`src/rtl/bcd_seq_conv.sv`:
```
// Sequential binary-to-BCD converter using shift-and-add-3 (double dabble),
// one bit per clock, with valid/ready handshakes on both the input and the result side.
module bcd_seq_conv #(
    parameter int BIN_WIDTH = 8,
    parameter int BCD_CNT   = 3
) (
    input  logic                   clk,
    input  logic                   rst,
    input  logic                   in_valid,
    output logic                   in_ready,
    input  logic [BIN_WIDTH-1:0]   bin_code,
    output logic                   out_valid,
    input  logic                   out_ready,
    output logic [BCD_CNT*4-1:0]   bcd_code,
    output logic                   ovf,
    output logic                   busy
);

    localparam int BCD_W = BCD_CNT * 4;
    localparam int CNT_W = $clog2(BIN_WIDTH + 1);
    localparam logic [CNT_W-1:0] LAST_CNT = CNT_W'(BIN_WIDTH - 1);
    localparam logic [63:0] LIMIT = 64'd10 ** BCD_CNT;

    typedef enum logic [1:0] {
        IDLE  = 2'd0,
        SHIFT = 2'd1,
        DONE  = 2'd2
    } state_t;

    state_t               state_q, state_d;
    logic [BCD_W-1:0]     acc_q, acc_d;
    logic [BIN_WIDTH-1:0] bin_q, bin_d;
    logic [CNT_W-1:0]     cnt_q, cnt_d;
    logic [BCD_W-1:0]     bcd_q, bcd_d;
    logic                 ovf_q, ovf_d;
    logic                 in_ready_q, in_ready_d;
    logic                 out_valid_q, out_valid_d;
    logic                 busy_q, busy_d;

    logic [BCD_W-1:0]     acc_adj;
    logic [BCD_W-1:0]     acc_shift;
    logic [BIN_WIDTH-1:0] bin_shift;

    // Handshake: a transfer happens on a rising edge where valid and ready are both high.
    always_comb begin
        acc_adj = acc_q;
        for (int i = 0; i < BCD_CNT; i++) begin
            if (acc_q[4*i +: 4] >= 4'd5) begin
                acc_adj[4*i +: 4] = acc_q[4*i +: 4] + 4'd3;
            end
        end
        // The bit leaving the top nibble is dropped, giving value mod 10**BCD_CNT.
        {acc_shift, bin_shift} = {acc_adj, bin_q} << 1;

        state_d = state_q;
        acc_d   = acc_q;
        bin_d   = bin_q;
        cnt_d   = cnt_q;
        bcd_d   = bcd_q;
        ovf_d   = ovf_q;

        case (state_q)
            IDLE: begin
                if (in_valid) begin
                    bin_d   = bin_code;
                    acc_d   = '0;
                    cnt_d   = '0;
                    ovf_d   = (64'(bin_code) >= LIMIT);
                    state_d = SHIFT;
                end
            end
            SHIFT: begin
                acc_d = acc_shift;
                bin_d = bin_shift;
                cnt_d = cnt_q + CNT_W'(1);
                if (cnt_q == LAST_CNT) begin
                    bcd_d   = acc_shift;
                    state_d = DONE;
                end
            end
            DONE: begin
                if (out_ready) begin
                    state_d = IDLE;
                end
            end
            default: state_d = IDLE;
        endcase

        in_ready_d  = (state_d == IDLE);
        out_valid_d = (state_d == DONE);
        busy_d      = (state_d != IDLE);
    end

    always_ff @(posedge clk) begin
        if (rst) begin
            state_q     <= IDLE;
            acc_q       <= '0;
            bin_q       <= '0;
            cnt_q       <= '0;
            bcd_q       <= '0;
            ovf_q       <= 1'b0;
            in_ready_q  <= 1'b1;
            out_valid_q <= 1'b0;
            busy_q      <= 1'b0;
        end else begin
            state_q     <= state_d;
            acc_q       <= acc_d;
            bin_q       <= bin_d;
            cnt_q       <= cnt_d;
            bcd_q       <= bcd_d;
            ovf_q       <= ovf_d;
            in_ready_q  <= in_ready_d;
            out_valid_q <= out_valid_d;
            busy_q      <= busy_d;
        end
    end

    assign in_ready  = in_ready_q;
    assign out_valid = out_valid_q;
    assign busy      = busy_q;
    assign bcd_code  = bcd_q;
    assign ovf       = ovf_q;

endmodule

```
`config.mk`:
```
export PLATFORM = asap7
export DESIGN_NAME = bcd_seq_conv
export DESIGN_NICKNAME = d
export VERILOG_FILES = /design/src/rtl/bcd_seq_conv.sv
export SDC_FILE = /design/constraint.sdc
export NUM_CORES = 1
export LEC_CHECK = 0
export BUFFER_PORTS_ARGS = -buffer_cell BUFx3_ASAP7_75t_R
export CAP_MARGIN = 5
export CORE_ASPECT_RATIO = 0.7
export CORE_UTILIZATION = 58
export CORNER = WC
export CTS_CLUSTER_SIZE = 16
export DETAILED_ROUTE_END_ITERATION = 16
export PLACE_DENSITY = 0.81
export REMOVE_ABC_BUFFERS = 1
export SYNTH_ARGS = -nofsm -noshare
export SYNTH_HDL_FRONTEND = slang
export SYNTH_SLANG_ARGS = --single-unit
```
`constraint.sdc`:
```
# times in ps, capacitances in fF
create_clock -name clk -period 386 [get_ports clk]
set_input_delay 77.2 -clock clk [delete_from_list [all_inputs] [get_ports clk]]
set_output_delay 77.2 -clock clk [all_outputs]
set_load 2 [all_outputs]
```
==> results of run 1 <==
-- cell usage in the layout, fill, tap and decap left out, types with 7 or more instances in the layout --
| cell | netlist | final |
|---|---|---|
| DFFHQNx1_ASAP7_75t_R | 40 | 40 |
| OR3x1_ASAP7_75t_R | 9 | 9 |
| BUFx2_ASAP7_75t_R | 16 | 15 |
| OAI21x1_ASAP7_75t_R | 8 | 8 |
| AOI211x1_ASAP7_75t_R | 11 | 11 |
| INVx1_ASAP7_75t_R | 24 | 24 |
| OA21x2_ASAP7_75t_R | 9 | 9 |
| BUFx3_ASAP7_75t_R | 4 | 28 |
| OA211x2_ASAP7_75t_R | 11 | 11 |
| AND2x2_ASAP7_75t_R | 7 | 7 |
| AOI21x1_ASAP7_75t_R | 12 | 12 |
| NAND2x1_ASAP7_75t_R | 18 | 18 |
| AO21x1_ASAP7_75t_R | 17 | 17 |
-- synth_stat cells (all sizes together) (7+ instances only) --
master,n
OA21,9
OR3,9
NAND2,18
AOI21,12
BUF,21
INV,25
AND2,7
AO21,17
OA211,11
AOI211,11
DFFHQN,40
OAI21,8
-- worst max-delay path by stage --
stage                   to  slack (ps)
2_1_floorplan     acc_q[2]         -51
3_3_place_gp   bcd_code[7]          27
3_5_place_dp   bcd_code[5]          21
4_1_cts        bcd_code[5]           8
5_1_grt          out_valid         0.8
6_report         out_valid          11
-- per-layer routing --
layer	track usage [%]	wire length, um	share of wire (%)
M6	0	0	0
M4	3.01	39	8.3
M5	1.73	14	3.0
M7	0	0	0
M3	13.6	212	45
M2	17.4	205	44
-- stage by stage --
step           cell area (um2)  hold WS [ps]
2_1_floorplan             27.3          68.5
3_3_place_gp              31.8          83.8
3_5_place_dp              31.8          84.5
4_1_cts                   32.5          17.1
5_1_grt                   32.5          15.3
6_report                  32.5          19.0
-- registers in the layout (all words and copies together), names as in the netlist --
name	cells
acc_q	12
bcd_code	12
bin_q	8
busy	1
cnt_q	4
in_ready	1
state_q	2
-- layout make-up --
class                           instances  area share (%)
Inverter                               25            3.41
Clock inverter                          1           0.224
Clock buffer                            7            1.97
Multi-Input combinational cell        134            44.6
Tie cell                                1           0.135
Timing Repair Buffer                   38            10.0
Sequential cell                        40            35.9
Tap cell                               42            3.77
-- worst max-delay path, delay by kind of cell, from the launching register on --
kind	cells	cell delay (ps)
buffers and inverters	3	116
flip-flops	1	100
-- timing repair --
item	4_1_cts	5_1_grt
pin swaps	0	0
gates resized for setup	1	1
setup endpoints to repair	1	1
-- cell families after synthesis --
group           count (synthesis)  share of synthesized area [%]
compound gates                 77                           31.7
simple gates                   55                           17.2
buf+inv                        46                           9.57
flops                          40                           40.3
xor+xnor                        2                           1.11
other cells                     1                          0.151
-- report_power, final --
group	switching, mW	internal [mW]	leakage (nW)
combinational	0.0101	0.00826	309
sequential	0.00166	0.0988	105
clock	0.0310	0.0218	11.0
total	0.0428	0.129	425
==> flow_metrics.env, run 1 <==
export IMPL_top_level_ports=28
export IMPL_netlist_instances=221
export IMPL_post_synth_main_area_contributors="DFFHQNx1_ASAP7_75t_R 40%, AOI211x1_ASAP7_75t_R 6.6%, NAND2x1_ASAP7_75t_R 5.4%"
export IMPL_cts_made_buffers=5
export IMPL_clockBufferDepth=2
export IMPL_drive_above_1_share_pct=32.9
export IMPL_r2r_slack_ps=22
export IMPL_synth_top_area_share_pct=40.3
export IMPL_worst_setup_slack_before_clock_tree_synthesis_ps=20.8
export IMPL_ff_latch_area_um2=11.7
export IMPL_path_clk_slew_ps=57
export IMPL_final_number_of_setup_violating_endpoints=0
export IMPL_dpl_hpwl_um=347
export IMPL_port_buffers=26
export IMPL_path_cells="INVx1, BUFx3, BUFx3"
export IMPL_synth_cell_area_um2=29.0
export IMPL_worst_slew_pin_slew_ps=159
export IMPL_stdcell_count=288
export IMPL_die_outline_area_um2=82.6
export IMPL_critical_path_class="reg -> out"
export IMPL_ys_types=28
export IMPL_postSynthAreaPerCell_um2=0.131
export IMPL_layout_min_cycle_time_ps=375
export IMPL_globalRouteTotalUtil_pct=7.30
export IMPL_final_net_count=257
export IMPL_p_total_mw=0.172
export IMPL_core_rowCount=21
export IMPL_first_global_vias=1748
export IMPL_layout_setup_ws_ps=11.3
export IMPL_routed_via_count_divided_by_cell_count=6.73
export IMPL_worst_hold_path_num_cells=2
export IMPL_core_area_um2=47.5
export IMPL_areaGrowthSynthToFinish_pct=12.2
export IMPL_synth_flop_cell="DFFHQNx1_ASAP7_75t_R"
export IMPL_ctsRootBufferMaster="BUFx2_ASAP7_75t_R"
export IMPL_timing_clock_skew_ps=7.39
export IMPL_wire_length_of_the_first_global_routing_pass_um=778
export IMPL_period_share_pct=97.1
export IMPL_ffs_latches_synth=40
export IMPL_timing_rr_end="acc_q[8]"
export IMPL_path_depth_of_the_worst_reg2reg_path=4
export IMPL_grt_setup_unrepaired="no"
export IMPL_part_of_the_yosys_area_used_for_sequential_elements_pct=40.3
export IMPL_maximum_number_of_pins_on_one_net_before_global_route_repair=14
export IMPL_power_density_mw_per_mm2=5290
export IMPL_die_width_um=10.4
export IMPL_worst_setup_path_start_kind="flop"
export IMPL_cts_tree="built"
export IMPL_drt_drc_violations_left=0
export IMPL_proportion_of_synthesized_flip_flops_having_asynchronous_set_or_reset_pct=0
export IMPL_multi_input_comb_area_um2=14.5
export IMPL_route_final_wire_length_um=471
export IMPL_slew_limit_headroom_pct=50.2
export IMPL_detailedRoute_firstPassIterationCount=2
export IMPL_holdBufCountCts=0
export IMPL_timing_hold_worst_endpoint="cnt_q[1]"
export IMPL_finish_utilization_pct=68.5
export IMPL_clock_tree_sinks=40
export IMPL_worst_r2r_startpoint="state_q[0]"
export IMPL_gp_congestion=0.543
export IMPL_wl_per_cell_um=1.64
export IMPL_initial_core_util_pct=61.0
export IMPL_hold_path_class="in -> reg"
export IMPL_timing_final_hold_violations=0
export IMPL_crit_path_top_delay_cell="DFFHQNx1_ASAP7_75t_R"
export IMPL_cp_required_ps=309
export IMPL_gr_total_overflow=0
export IMPL_worst_setup_end_kind="output port"
export IMPL_maximum_frequency_from_static_timing_analysis_ghz=2.67
export IMPL_worst_path_max_fanout=11
export IMPL_floorplan_die_height_um=7.91
export IMPL_cts_htree_levels=2
export IMPL_yosys_area_top_type="DFFHQNx1_ASAP7_75t_R"
export IMPL_antenna_cells=0
export IMPL_worst_skew_pair_late_latency_ps=80
export IMPL_critical_path_most_common_cell="BUFx3_ASAP7_75t_R"
export IMPL_min_delay_start="rst"
export IMPL_postCtsSetupRepairBufs=0
export IMPL_place_inst=280
export IMPL_fillers=263
export IMPL_drt_iter0_markers=35
export IMPL_total_of_warnings_raised_by_yosys=1
export IMPL_drv_slew=0
export IMPL_total_leakage_power_nw=425
export IMPL_max_cap_viol_count=0
export IMPL_run_status="finished, final reports clean"
export IMPL_vias=1937
export IMPL_critPathArrivalTime_ps=298
export IMPL_setup_tns_ps=0
export IMPL_max_ir_drop_vdd_v=0.00241
export IMPL_cp_startpoint="state_q[1]"
export IMPL_antenna_left=0
export IMPL_critical_path_max_stage_delay_ps=100
(Power assumes the default switching activity.)
==> inputs of run 2 (changes only) <==
--- a/config.mk
+++ b/config.mk
@@ -12,7 +12,7 @@
 export CORNER = WC
 export CTS_CLUSTER_SIZE = 16
 export DETAILED_ROUTE_END_ITERATION = 16
-export PLACE_DENSITY = 0.81
+export PLACE_DENSITY_LB_ADDON = 0.08
 export REMOVE_ABC_BUFFERS = 1
 export SYNTH_ARGS = -nofsm -noshare
 export SYNTH_HDL_FRONTEND = slang
==> run 2 against run 1 <==
  * Cell count increased by 0.35%
  * Clock power increased by 39%
  * Die area unchanged
  * Count of clock-buffer cells in the layout unchanged
  * Cell area increased by 1.2%
  * Maximum frequency increased by 0.54%
==> flow_metrics.env, run 2 (synthesis gave the netlist of run 1 again) <==
export IMPL_run_status="finished, final reports clean"
export IMPL_cp_required_ps=309
export IMPL_worst_setup_path_start_kind="flop"
export IMPL_cts_htree_levels=2
export IMPL_die_outline_area_um2=82.6
export IMPL_gr_total_overflow=0
export IMPL_detailedRoute_firstPassIterationCount=4
export IMPL_final_common_cell="DFFHQNx1_ASAP7_75t_R"
export IMPL_max_ir_drop_vdd_v=0.00269
export IMPL_dpl_hpwl_um=397
export IMPL_path_cells="INVx1, BUFx3, BUFx3"
export IMPL_cts_tree="built"
export IMPL_vias=1969
export IMPL_critical_path_max_stage_delay_ps=96
export IMPL_ctsRootBufferMaster="BUFx2_ASAP7_75t_R"
export IMPL_r2r_slack_ps=17
export IMPL_power_density_mw_per_mm2=5850
export IMPL_layout_setup_ws_ps=13.3
export IMPL_slew_limit_headroom_pct=54.0
export IMPL_min_delay_start="rst"
export IMPL_routed_via_count_divided_by_cell_count=6.81
export IMPL_antenna_left=0
export IMPL_total_leakage_power_nw=433
export IMPL_crit_path_top_delay_cell="DFFHQNx1_ASAP7_75t_R"
export IMPL_worst_hold_slack_ps=25.9
export IMPL_areaGrowthSynthToFinish_pct=13.5
export IMPL_top_level_ports=28
export IMPL_timing_rr_end="bcd_code[1]"
export IMPL_wire_length_of_the_first_global_routing_pass_um=869
export IMPL_max_cap_viol_count=0
export IMPL_maximum_number_of_pins_on_one_net_before_global_route_repair=18
export IMPL_die_width_um=10.4
export IMPL_core_rowCount=21
export IMPL_worst_skew_pair_late_latency_ps=83
export IMPL_initial_core_util_pct=61.0
export IMPL_drt_drc_violations_left=0
export IMPL_grt_setup_unrepaired="no"
export IMPL_layout_min_cycle_time_ps=373
export IMPL_drv_slew=0
export IMPL_cts_made_buffers=5
export IMPL_gp_congestion=0.558
export IMPL_worst_path_max_fanout=11
export IMPL_wl_per_cell_um=1.84
export IMPL_clock_tree_sinks=40
export IMPL_path_clk_slew_ps=60
export IMPL_floorplan_die_height_um=7.91
export IMPL_worst_slew_pin_slew_ps=147
export IMPL_clockBufferDepth=2
export IMPL_core_area_um2=47.5
export IMPL_critical_path_most_common_cell="BUFx3_ASAP7_75t_R"
export IMPL_worst_hold_path_num_cells=2
export IMPL_leading_cell_types_in_the_layout_fill_and_taps_excluded="40 x DFFHQNx1_ASAP7_75t_R, 30 x BUFx3_ASAP7_75t_R, 24 x INVx1_ASAP7_75t_R"
export IMPL_final_number_of_setup_violating_endpoints=0
export IMPL_final_net_count=258
export IMPL_maximum_frequency_from_static_timing_analysis_ghz=2.68
export IMPL_drt_iter0_markers=21
export IMPL_first_global_vias=1856
export IMPL_critical_path_class="reg -> out"
export IMPL_critPathArrivalTime_ps=296
export IMPL_timing_clock_skew_ps=8.79
export IMPL_timing_final_hold_violations=0
export IMPL_hold_path_class="in -> reg"
export IMPL_stdcell_count=289
export IMPL_finish_utilization_pct=69.3
export IMPL_timing_hold_worst_endpoint="state_q[1]"
export IMPL_antenna_cells=0
export IMPL_route_final_wire_length_um=531
export IMPL_path_depth_of_the_worst_reg2reg_path=4
export IMPL_place_inst=280
export IMPL_drive_above_1_share_pct=32.8
export IMPL_period_share_pct=96.6
export IMPL_worst_setup_slack_before_clock_tree_synthesis_ps=32.3
export IMPL_globalRouteTotalUtil_pct=8.41
export IMPL_worst_r2r_startpoint="cnt_q[1]"
export IMPL_port_buffers=26
export IMPL_worst_setup_end_kind="output port"
[run 2: cell count changes in the layout (fill, tap and decap cells not counted), sizes merged]
cell / delta
BUF: +1
[run 2: cell type report]
cell class / instances / area (um2)
Fill cell: 234 / 14.6
Clock inverter: 1 / 0.0729
Tap cell: 42 / 1.22
Sequential cell: 40 / 11.7
Multi-Input combinational cell: 134 / 14.5
Tie cell: 1 / 0.0437
Inverter: 25 / 1.11
Timing Repair Buffer: 39 / 3.28
Clock buffer: 7 / 1.01
[run 2: report_power, final]
group	internal (mW)	switching [mW]	leakage, nW
clock network	0.0401	0.0330	19.9
registers	0.0989	0.00173	105
logic	0.00816	0.0101	308
[run 2: stage by stage]
step	setup TNS [ps]	area (um2)	total power [mW]
2_1_floorplan	-686	27.3	0.116
3_3_place_gp	0	31.7	0.123
3_5_place_dp	0	31.7	0.123
4_1_cts	0	32.8	0.193
5_1_grt	0	32.9	0.197
6_report	0	32.9	0.192
[run 2: timing repair]
action	4_1_cts	5_1_grt
setup endpoints to repair	1	1
setup buffers	0	1
hold buffers	0	0
resized for setup	1	0
[run 2: routing by layer]
layer	up-vias	global-route usage [%]	wire, um
M6	0	0	0
M4	24	3.21	60
M1	800	-	-
M7	-	0	0
M2	1014	19.6	213
M3	131	15.4	238
M5	0	3.14	18
[run 2: worst max-delay path by stage]
stage                    start     endpoint  slack (ps)  cells after the start
global placement      cnt_q[1]  bcd_code[8]          39                      4
global route        state_q[1]    out_valid           2                      3
finish              state_q[1]    out_valid          13                      3
CTS                 state_q[1]    out_valid           8                      3
floorplan           state_q[0]     acc_q[2]         -51                      4
detailed placement    cnt_q[1]  bcd_code[8]          32                      4
[run 2: worst max-delay path, delay by kind of cell (launching register included)]
kind,cells,cell delay [ps]
DFF,1,96
buffers and inverters,3,116
==> inputs of run 3 (changes only) <==
==> constraint.sdc (replaced) <==
# times in ps, capacitances in fF
create_clock -name clk -period 428 [get_ports clk]
set_input_delay 85.6 -clock clk [delete_from_list [all_inputs] [get_ports clk]]
set_output_delay 85.6 -clock clk [all_outputs]
set_load 2 [all_outputs]
==> run 3 against run 2 <==
  * Count of clock-buffer cells in the layout did not move
  * Critical endpoint unchanged
  * Die area did not move
  * Non-clock buffer count fell by 5
==> flow_metrics.env, run 3 (synthesis gave the netlist of run 1 again) <==
export IMPL_detailedRoute_firstPassIterationCount=3
export IMPL_core_rowCount=21
export IMPL_p_total_mw=0.150
export IMPL_timing_clock_skew_ps=8.00
export IMPL_gr_total_overflow=0
export IMPL_timing_hold_worst_endpoint="acc_q[7]"
export IMPL_total_leakage_power_nw=412
export IMPL_ctsRootBufferMaster="BUFx2_ASAP7_75t_R"
export IMPL_globalRouteTotalUtil_pct=7.73
export IMPL_critical_path_class="reg -> out"
export IMPL_leading_cell_types_in_the_layout_fill_and_taps_excluded="40 x DFFHQNx1_ASAP7_75t_R, 27 x BUFx3_ASAP7_75t_R, 24 x INVx1_ASAP7_75t_R"
export IMPL_holdBufCountCts=0
export IMPL_path_clk_slew_ps=53
export IMPL_cts_htree_levels=2
export IMPL_final_common_cell="DFFHQNx1_ASAP7_75t_R"
export IMPL_worst_slew_pin_slew_ps=158
export IMPL_worst_r2r_startpoint="cnt_q[1]"
export IMPL_wl_per_cell_um=1.72
export IMPL_maximum_number_of_pins_on_one_net_before_global_route_repair=18
export IMPL_final_number_of_setup_violating_endpoints=0
export IMPL_core_area_um2=47.5
export IMPL_max_ir_drop_vdd_v=0.00178
export IMPL_maximum_frequency_from_static_timing_analysis_ghz=2.54
export IMPL_clock_power_share_pct=28.4
export IMPL_port_buffers=26
export IMPL_ff_latch_area_um2=11.7
export IMPL_seq_power_share_pct=60.6
export IMPL_power_density_mw_per_mm2=4690
export IMPL_final_net_count=253
export IMPL_postCtsSetupRepairBufs=0
export IMPL_wire_length_of_the_first_global_routing_pass_um=819
export IMPL_worst_hold_slack_ps=40.1
export IMPL_critical_path_max_stage_delay_ps=97
export IMPL_cp_required_ps=342
export IMPL_hold_path_class="in -> reg"
export IMPL_total_switching_power_mw=0.0373
export IMPL_drt_iter0_markers=58
export IMPL_max_cap_viol_count=0
export IMPL_r2r_slack_ps=54
export IMPL_vias=1943
export IMPL_routed_via_count_divided_by_cell_count=6.87
export IMPL_drt_drc_violations_left=0
export IMPL_cts_tree="built"
export IMPL_antenna_left=0
export IMPL_slew_limit_headroom_pct=50.6
export IMPL_worst_setup_end_kind="output port"
export IMPL_run_status="finished, final reports clean"
export IMPL_sw_frac_of_total_pct=24.9
export IMPL_die_width_um=10.4
export IMPL_layout_min_cycle_time_ps=393
export IMPL_clockBufferDepth=2
export IMPL_initial_core_util_pct=61.0
export IMPL_worst_path_max_fanout=11
export IMPL_layout_setup_ws_ps=34.6
export IMPL_antenna_cells=0
export IMPL_critPathArrivalTime_ps=308
export IMPL_top_level_ports=28
export IMPL_route_final_wire_length_um=488
export IMPL_cts_made_buffers=5
export IMPL_timing_final_hold_violations=0
export IMPL_final_design_area_no_fill_um2=32.0
export IMPL_worst_skew_pair_late_latency_ps=79
export IMPL_clock_tree_sinks=40
export IMPL_multi_input_comb_area_um2=14.5
export IMPL_drv_slew=0
export IMPL_finish_utilization_pct=67.4
export IMPL_path_depth_of_the_worst_reg2reg_path=4
export IMPL_cts_repair_resized=0
export IMPL_timing_rr_end="bcd_code[1]"
export IMPL_worst_setup_path_start_kind="flop"
export IMPL_crit_path_top_delay_cell="DFFHQNx1_ASAP7_75t_R"
export IMPL_min_delay_start="rst"
export IMPL_gp_congestion=0.561
export IMPL_first_global_vias=1840
export IMPL_worst_hold_path_num_cells=2
export IMPL_path_cells="INVx1, BUFx2, BUFx3"
export IMPL_dpl_instance_area_um2=31.4
export IMPL_internal_power_mw=0.112
export IMPL_worst_setup_slack_before_clock_tree_synthesis_ps=63.9
export IMPL_period_share_pct=91.9
export IMPL_drive_above_1_share_pct=31.1
export IMPL_logic_pwr_share_pct=11.1
export IMPL_grt_setup_unrepaired="no"
export IMPL_dpl_hpwl_um=363
export IMPL_floorplan_die_height_um=7.91
export IMPL_die_outline_area_um2=82.6
export IMPL_areaGrowthSynthToFinish_pct=10.5
export IMPL_fillers=252
[run 3: through the flow]
stage | setup TNS (ps) | std cells
2_1_floorplan | -49.0 | 200
3_3_place_gp | 0 | 276
3_5_place_dp | 0 | 276
4_1_cts | 0 | 283
5_1_grt | 0 | 283
6_report | 0 | 283
[run 3: worst max-delay path by stage]
| stage | startpoint | end | slack [ps] | cells past startpoint |
|---|---|---|---|---|
| after floorplan | state_q[0] | acc_q[2] | -9 | 4 |
| after global placement | cnt_q[1] | bcd_code[11] | 72 | 4 |
| after detailed placement | cnt_q[1] | bcd_code[11] | 64 | 4 |
| after CTS | state_q[1] | out_valid | 33 | 3 |
| after global routing | state_q[1] | out_valid | 16 | 3 |
| final | state_q[1] | out_valid | 35 | 3 |
[run 3: routing by layer]
layer	global-route usage, %	part of all wire [%]	wire length (um)	vias up
M7	0	0	0	-
M6	0	0	0	0
M5	2.43	3.9	19	0
M4	3.35	11	52	27
M3	13.7	42	206	116
M2	18.5	43	209	1011
M1	-	-	-	789
[run 3: layout make-up]
cell class / instances / share of cell area [%]
repair buffers: 34 / 8.98
flip-flops and latches: 40 / 36.5
clock buffers: 7 / 1.87
inverters: 25 / 3.46
tie cells: 1 / 0.137
multi-input cells: 134 / 45.3
well taps: 42 / 3.83
[run 3: power groups by stage]
stage | Clock [mW] | Sequential (mW) | Combinational (mW)
2_1_floorplan | 0 | 0.0951 | 0.00988
3_3_place_gp | 0 | 0.0945 | 0.0164
3_5_place_dp | 0 | 0.0945 | 0.0165
4_1_cts | 0.0430 | 0.0908 | 0.0166
5_1_grt | 0.0460 | 0.0910 | 0.0173
6_report | 0.0425 | 0.0908 | 0.0166
[run 3: worst max-delay path, delay by kind of cell (launching register included)]
family   cells  cell delay [ps]
buf+inv      3              132
flops        1               97
